===== src/rtl/instr_fetch_if.sv =====
// instr_fetch_if: imem read port, decode handshake and redirect bundle for the fetch stage.
interface instr_fetch_if #(
  parameter int PC_W    = 16,
  parameter int INSTR_W = 16
);
  logic [PC_W-1:0]    o_imem_addr;
  logic               o_imem_rd;
  logic               i_imem_waitreq;
  logic [INSTR_W-1:0] i_imem_rddata;
  logic               o_valid;
  logic               i_ready;
  logic [INSTR_W-1:0] o_instr;
  logic [4:0]         o_opcode;
  logic [PC_W-1:0]    o_pc;
  logic [PC_W-1:0]    o_pc_plus2;
  logic               i_redirect;
  logic [PC_W-1:0]    i_redirect_pc;
  logic [31:0]        o_fetch_cnt;
  modport master (
    output o_imem_addr, o_imem_rd, o_valid, o_instr, o_opcode, o_pc, o_pc_plus2, o_fetch_cnt,
    input  i_imem_waitreq, i_imem_rddata, i_ready, i_redirect, i_redirect_pc
  );
  modport slave (
    input  o_imem_addr, o_imem_rd, o_valid, o_instr, o_opcode, o_pc, o_pc_plus2, o_fetch_cnt,
    output i_imem_waitreq, i_imem_rddata, i_ready, i_redirect, i_redirect_pc
  );
endinterface


===== src/rtl/instr_fetch.sv =====
// instr_fetch: PC/IR fetch stage with imem wait-states, decode handshake and PC redirect.
module instr_fetch #(
  parameter int              PC_W     = 16,
  parameter int              INSTR_W  = 16,
  parameter logic [PC_W-1:0] RESET_PC = '0
) (
  input logic clk,
  input logic reset,
  instr_fetch_if.master bus
);
  typedef enum logic [1:0] {FETCH, RESP, HOLD} state_t;
  state_t             r_state;
  logic [PC_W-1:0]    r_fpc;
  logic [PC_W-1:0]    r_pc;
  logic [PC_W-1:0]    r_pc_plus2;
  logic [INSTR_W-1:0] r_instr;
  logic               r_valid;
  logic [31:0]        r_cnt;
  logic [PC_W-1:0]    w_fpc_next;
  assign w_fpc_next       = r_fpc + PC_W'(2);
  assign bus.o_imem_addr  = r_fpc;
  assign bus.o_imem_rd    = (r_state == FETCH) && !reset;
  assign bus.o_valid      = r_valid;
  assign bus.o_instr      = r_instr;
  assign bus.o_opcode     = r_instr[4:0];
  assign bus.o_pc         = r_pc;
  assign bus.o_pc_plus2   = r_pc_plus2;
  assign bus.o_fetch_cnt  = r_cnt;
  always_ff @(posedge clk) begin
    if (reset) begin
      r_state    <= FETCH;
      r_fpc      <= RESET_PC;
      r_pc       <= '0;
      r_pc_plus2 <= PC_W'(2);
      r_instr    <= '0;
      r_valid    <= 1'b0;
      r_cnt      <= '0;
    end else begin
      // delivery is counted even when a redirect squashes the stage in the same cycle
      if (r_state == HOLD && bus.i_ready && r_cnt != 32'hFFFF_FFFF)
        r_cnt <= r_cnt + 32'd1;
      if (bus.i_redirect) begin
        r_fpc   <= {bus.i_redirect_pc[PC_W-1:1], 1'b0};
        r_valid <= 1'b0;
        r_state <= FETCH;
      end else begin
        case (r_state)
          FETCH: r_state <= bus.i_imem_waitreq ? FETCH : RESP;
          RESP: begin
            r_instr    <= bus.i_imem_rddata;
            r_pc       <= r_fpc;
            r_pc_plus2 <= w_fpc_next;
            r_fpc      <= w_fpc_next;
            r_valid    <= 1'b1;
            r_state    <= HOLD;
          end
          HOLD: begin
            r_valid <= bus.i_ready ? 1'b0 : r_valid;
            r_state <= bus.i_ready ? FETCH : HOLD;
          end
          default: r_state <= FETCH;
        endcase
      end
    end
  end
endmodule

===== src/flat_wrapper.sv =====
// flat-port wrapper written by rule: the top's interface ports become plain ports
module instr_fetch_flat 
#(
  parameter int              PC_W     = 16,
  parameter int              INSTR_W  = 16,
  parameter logic [PC_W-1:0] RESET_PC = '0
)
  (clk, reset, bus_o_imem_addr, bus_o_imem_rd, bus_o_valid, bus_o_instr, bus_o_opcode, bus_o_pc, bus_o_pc_plus2, bus_o_fetch_cnt, bus_i_imem_waitreq, bus_i_imem_rddata, bus_i_ready, bus_i_redirect, bus_i_redirect_pc);
  instr_fetch_if #(.PC_W(PC_W), .INSTR_W(INSTR_W)) bus_i ();
  input logic clk;
  input logic reset;
  output wire logic [$bits(bus_i.o_imem_addr)-1:0] bus_o_imem_addr;
  output wire logic [$bits(bus_i.o_imem_rd)-1:0] bus_o_imem_rd;
  output wire logic [$bits(bus_i.o_valid)-1:0] bus_o_valid;
  output wire logic [$bits(bus_i.o_instr)-1:0] bus_o_instr;
  output wire logic [$bits(bus_i.o_opcode)-1:0] bus_o_opcode;
  output wire logic [$bits(bus_i.o_pc)-1:0] bus_o_pc;
  output wire logic [$bits(bus_i.o_pc_plus2)-1:0] bus_o_pc_plus2;
  output wire logic [$bits(bus_i.o_fetch_cnt)-1:0] bus_o_fetch_cnt;
  input wire logic [$bits(bus_i.i_imem_waitreq)-1:0] bus_i_imem_waitreq;
  input wire logic [$bits(bus_i.i_imem_rddata)-1:0] bus_i_imem_rddata;
  input wire logic [$bits(bus_i.i_ready)-1:0] bus_i_ready;
  input wire logic [$bits(bus_i.i_redirect)-1:0] bus_i_redirect;
  input wire logic [$bits(bus_i.i_redirect_pc)-1:0] bus_i_redirect_pc;
  assign bus_o_imem_addr = bus_i.o_imem_addr;
  assign bus_o_imem_rd = bus_i.o_imem_rd;
  assign bus_o_valid = bus_i.o_valid;
  assign bus_o_instr = bus_i.o_instr;
  assign bus_o_opcode = bus_i.o_opcode;
  assign bus_o_pc = bus_i.o_pc;
  assign bus_o_pc_plus2 = bus_i.o_pc_plus2;
  assign bus_o_fetch_cnt = bus_i.o_fetch_cnt;
  assign bus_i.i_imem_waitreq = bus_i_imem_waitreq;
  assign bus_i.i_imem_rddata = bus_i_imem_rddata;
  assign bus_i.i_ready = bus_i_ready;
  assign bus_i.i_redirect = bus_i_redirect;
  assign bus_i.i_redirect_pc = bus_i_redirect_pc;
  instr_fetch #(.PC_W(PC_W), .INSTR_W(INSTR_W), .RESET_PC(RESET_PC)) u_core (.clk(clk), .reset(reset), .bus(bus_i));
endmodule

===== config.mk =====
export PLATFORM = asap7
export DESIGN_NAME = instr_fetch_flat
export DESIGN_NICKNAME = d
export VERILOG_FILES = /design/src/rtl/instr_fetch_if.sv /design/src/rtl/instr_fetch.sv /design/src/flat_wrapper.sv
export SDC_FILE = /design/constraint.sdc
export NUM_CORES = 1
export LEC_CHECK = 0
export BUFFER_PORTS_ARGS = -buffer_cell BUFx2_ASAP7_75t_R
export CAP_MARGIN = 30
export CORE_UTILIZATION = 40
export CORNER = TC
export CTS_CLUSTER_DIAMETER = 30
export DETAILED_ROUTE_END_ITERATION = 7
export MAX_ROUTING_LAYER = M5
export PLACE_DENSITY = 0.7
export SYNTH_ARGS = -nofsm -noshare
export SYNTH_HDL_FRONTEND = slang
export SYNTH_SLANG_ARGS = --single-unit

===== constraint.sdc =====
# times in ps, capacitances in fF
create_clock -name clk -period 390 [get_ports clk]
set_input_delay 19.5 -clock clk [delete_from_list [all_inputs] [get_ports clk]]
set_output_delay 19.5 -clock clk [all_outputs]
set_load 0.5 [all_outputs]

==> metrics.txt, run 1 <==
outcome=finished, final reports clean; first-pass GRT wire length=2.67 mm; antenna cells=0; top cells by area, synth=DFFHQNx1 38%, OA211x2 8.0%, INVx1 6.3%; clock share of power=34.6%; complex-gate fraction of the synthesized area=19.9%; xor and xnor area share after synthesis=1.97%; slew margin rel.=57.3%; Crit Path Max Fanout=20; chip width=15.5 um; Pwr Density=6310 nW/um^2; YS warnings=1; clk slew on worst S/H paths=33 ps; delay of the slowest cell on the worst path=67 ps; Worst path slowest cell=DFFHQNx1; RSZ-0062 raised after global routing=no; Final min period=356 ps; via count=5807; Crit Path Class=register to register; WP data required=454 ps; latest clock arrival within the worst-skew pair=68 ps; M2 wire length=657 um; die area=241 um^2; Yosys reg bits=96; Internal Power=417 uW; Simple-Gate Fraction of Synth Area=27.8%; largest area contributor in the netlist=DFFHQNx1; period utilization=91.2%; largest net degree at the start of global routing=42; number of H-tree levels=3; Main synth FF type=DFFHQNx1; Routed Antenna Nets=0; mapped cell area=73.2 um^2; max-slew violations=0; Placer Congestion=0.576; Final setup viols=0; setup TNS=0 ps; count leader, synth=INVx1; Worst-Margin Slew=137 ps; Top cell by count, worst path=OR4x1; Sw Pwr=141 uW; worst path buffer plus inverter count=1; cell family with the largest share of critical-path delay=simple AND/OR/NAND/NOR gates; synth cell count leaders=105 x INVx1, 96 x DFFHQNx1, 50 x OA211x2; largest family of logic cells by synthesized area=simple AND/OR/NAND/NOR gates; CP Capture Type=register; drc violations=0; clk buf depth=2; Cells after Synth=593; adder-cell share of the synthesized area=0%; sequential area share after synthesis=38.2%; cell row count=49; CTS root buf=BUFx4; asr flop ratio synth=0%; TritonCTS clock tree=done; syn avg cell area=0.123 um^2; Setup crit start kind=register; Setup Skew=5.85 ps; drt pass-1 iters=3; Reg power frac=54.6%; ratio of cells with drive above 1 in the final layout=44.2%; Comb power frac=10.8%; Synth top area share=38.2%; Routed M4 length=146 um; CTS Buf Count=9; critical path cell sequence=OR5x1 > OR4x1 > OR4x1 > BUFx3 > AND5x1 > OA211x2; IO Port Bufs=135; Final #Nets=787; gr usage total=10.9%; post-cts resize count=0; global route overflow=0; switching share of power=25.2%; via-per-instance ratio=6.81; IO Count=140; final core utilization=49.5%; worst hold-check path type=input pin to register; M3 wire len=799 um; Max IR drop VDD=2.03 mV; clock sinks=96; max cap viols=0; starting density of the core=41.0%; endpoints failing hold=0; vias in the first global route=5557; P&R area growth vs syn=20.7%; Iter 0 DRT Violations=136; P_leak=0.0844 uW; Max Freq=2810 MHz; Synth cell types=29; DPL Wire Length=1.24 mm; drt total wl=1.69 mm; core area=179 um^2; crit path DAT=419 ps; Die H=15.5 um; wire per inst=1.98 um
-- cell usage in the layout, fill, tap and decap left out, drive strengths merged, types with 11 or more instances in the layout --
| cell type | count |
|---|---|
| BUF | 206 |
| AND2 | 19 |
| OA211 | 50 |
| AND3 | 26 |
| OR3 | 21 |
| OR2 | 24 |
| OA21 | 15 |
| INV | 109 |
| NOR2 | 29 |
| NAND3 | 12 |
| AO21 | 24 |
| NAND2 | 30 |
| OR4 | 15 |
| AOI21 | 11 |
| DFFHQN | 96 |
-- cell families (layout without fill, tap and decap cells) --
family          Yosys count  in the layout
buf+inv                 155            315
xor+xnor                  9              9
simple gates            209            209
flops                    96             96
compound gates          123            123
other cells               1              3
-- cell type report --
cell class / instances / area (um^2)
inverters: 105 / 4.61
clock inverters: 4 / 0.394
multi-input cells: 341 / 36.3
well taps: 98 / 2.86
repair buffers: 194 / 14.4
tie cells: 3 / 0.131
flip-flops and latches: 96 / 28.0
fillers: 920 / 90.2
clock buffers: 12 / 1.63
-- per-layer routing --
metal | part of all wire (%) | up-vias | track usage (%)
M7 | 0 | - | -
M1 | - | 2299 | -
M6 | 0 | 0 | -
M4 | 8.7 | 73 | 1.99
M3 | 47 | 346 | 16.5
M5 | 4.8 | 0 | 3.38
M2 | 39 | 3089 | 19.1
-- metrics by stage --
stage | power [uW] | std cells | hold slack [ps] | instance area [um^2] | setup WS, ps
after floorplan | 353 | 595 | 26.5 | 73.3 | 55.6
after global placement | 370 | 794 | 45.5 | 83.2 | 41.0
after detailed placement | 371 | 794 | 45.4 | 83.2 | 36.3
after CTS | 558 | 837 | 0.271 | 87.2 | 35.9
after global routing | 573 | 853 | 0.0477 | 88.4 | 26.8
final | 558 | 853 | 3.64 | 88.4 | 34.4
-- worst min-delay path, delay by kind of cell --
kind,cells,cell delay (ps)
buf+inv,2,32
compound gates,2,38
-- power groups by stage --
stage          logic (uW)  registers [uW]  clock network, uW
3_3_place_gp         52.8             317                  0
3_5_place_dp         53.3             317                  0
6_report             60.4             304                193
5_1_grt              63.7             305                204
2_1_floorplan        38.0             315                  0
4_1_cts              58.1             305                196
-- repair_timing --
action,4_1_cts,5_1_grt
setup buffers,0,0
hold buffers,27,16
hold endpoints to repair,16,16
-- final timing paths --
path	start	end	slack [ps]	cells past startpoint
max	u_core.bus.o_fetch_cnt[11]	u_core.bus.o_fetch_cnt[29]	34	6
min	bus_i_redirect_pc[11]	u_core.bus.o_imem_addr[11]	4	4
max reg2reg	u_core.bus.o_fetch_cnt[11]	u_core.bus.o_fetch_cnt[29]	34	6
min reg2reg	u_core.bus.o_pc_plus2[13]	u_core.bus.o_pc_plus2[13]	59	1
-- registers in the layout (all words and copies together) (netlist names) --
register,flops
u_core.bus.o_instr,16
u_core.r_state,2
u_core.bus.o_pc,15
u_core.bus.o_imem_addr,15
u_core.bus.o_fetch_cnt,32
u_core.bus.o_valid,1
u_core.bus.o_pc_plus2,15
Note: power is estimated with default switching activity, not from simulation.
==> inputs of run 2 (changes only) <==
- RECOVER_POWER: unset -> 50
==> metrics.txt, run 2 (synthesized netlist as in run 1, its figures left out) <==
reg2reg setup slack=34 ps; max cap viols=0; chip width=15.5 um; Pwr Density=6310 nW/um^2; clk buf depth=2; setup TNS=0 ps; P_leak=0.0843 uW; vias in the first global route=5557; max reg flops=32; endpoints failing hold=0; clk slew on worst S/H paths=33 ps; Routed Antenna Nets=0; IO Port Bufs=135; Iter 0 DRT Violations=136; max-slew violations=0; starting density of the core=41.0%; worst reg2reg path startpoint=u_core.bus.o_fetch_cnt[11]; gr usage total=10.9%; latest clock arrival within the worst-skew pair=68 ps; Setup crit start kind=register; commonest non-fill, non-tap cell in the layout=BUFx2; CTS root buf=BUFx4; total power=558 uW; P&R area growth vs syn=20.7%; Reg power frac=54.6%; Worst-Margin Slew=137 ps; RSZ-0062 raised after global routing=no; Die H=15.5 um; Max IR drop VDD=2.03 mV; Crit Path Max Fanout=20; switching share of power=25.2%; Sw Pwr=141 uW; final core utilization=49.5%; Placer Congestion=0.576; first-pass GRT wire length=2.67 mm; clock share of power=34.6%; ratio of cells with drive above 1 in the final layout=44.2%; TritonCTS clock tree=done; FILL cells=921; IO Count=140; slew margin rel.=57.3%; drc violations=0; global route overflow=0; outcome=finished, final reports clean; core area=179 um^2; via count=5805; antenna cells=0; DPL Wire Length=1.24 mm; WP data required=454 ps; wire per inst=1.98 um; setup bufs post-CTS=0; CP Capture Type=register; Final #Nets=787; Max Freq=2810 MHz; period utilization=91.2%; Comb power frac=10.8%; number of H-tree levels=3; drt pass-1 iters=3; clock sinks=96; crit path DAT=419 ps; Worst Min Path Start=bus_i_redirect_pc[11]; cell row count=49; worst hold-check path type=input pin to register; Final setup viols=0; most frequent cells in the layout=180 x BUFx2, 104 x INVx1, 96 x DFFHQNx1; Final min period=356 ps; drt total wl=1.69 mm; CTS Buf Count=9; worst setup path startpoint=u_core.bus.o_fetch_cnt[11]; Internal Power=417 uW; Crit Path Class=register to register; Setup Skew=5.85 ps; largest net degree at the start of global routing=42; die area=241 um^2; via-per-instance ratio=6.81
[run 2: worst max-delay path: stages, from the launching register on]
cell and delay (ps):
DFFHQNx1 67, OR5x1 61, OR4x1 57, OR4x1 46, BUFx3 42, AND5x1 43, OA211x2 33
[run 2: power groups by stage]
stage	Clock (uW)	Sequential (uW)	Combinational, uW
2_1_floorplan	0	315	38.0
3_3_place_gp	0	317	52.8
3_5_place_dp	0	317	53.3
4_1_cts	196	305	58.1
5_1_grt	204	305	63.7
6_report	193	304	60.4
[run 2: layout make-up]
class	instances	area, um^2	area share, %
clock buffers	12	1.63	1.85
clock inverters	4	0.394	0.445
inverters	105	4.61	5.21
multi-input cells	341	36.3	41.1
flip-flops and latches	96	28.0	31.7
well taps	98	2.86	3.23
tie cells	3	0.131	0.148
repair buffers	194	14.4	16.3
[run 2: layer usage]
layer  vias to the layer above  wire length (um)  GRT usage, %
M1                        2299                 -             -
M2                        3087               657          19.1
M3                         346               799          16.5
M4                          73               146          1.99
M5                           0                81          3.38
M6                           0                 0             -
M7                           -                 0             -
[run 2: worst paths after layout]
kind                                                    to  cells past startpoint
worst max register to register  u_core.bus.o_fetch_cnt[29]                      6
worst max-delay path            u_core.bus.o_fetch_cnt[29]                      6
worst min register to register   u_core.bus.o_pc_plus2[13]                      1
worst min-delay path            u_core.bus.o_imem_addr[11]                      4
[run 2: timing repair]
action	in CTS	in global routing
resized for setup	0	0
hold buffers	27	16
hold endpoints to repair	16	16
[run 2: stage by stage]
stage,area [um^2],instances,hold slack (ps),setup slack (ps)
after detailed placement,83.2,794,45.4,36.3
after global routing,88.4,853,0.0477,26.8
after CTS,87.2,837,0.271,35.9
after floorplan,73.3,595,26.5,55.6
after global placement,83.2,794,45.5,41.0
final,88.4,853,3.64,34.4
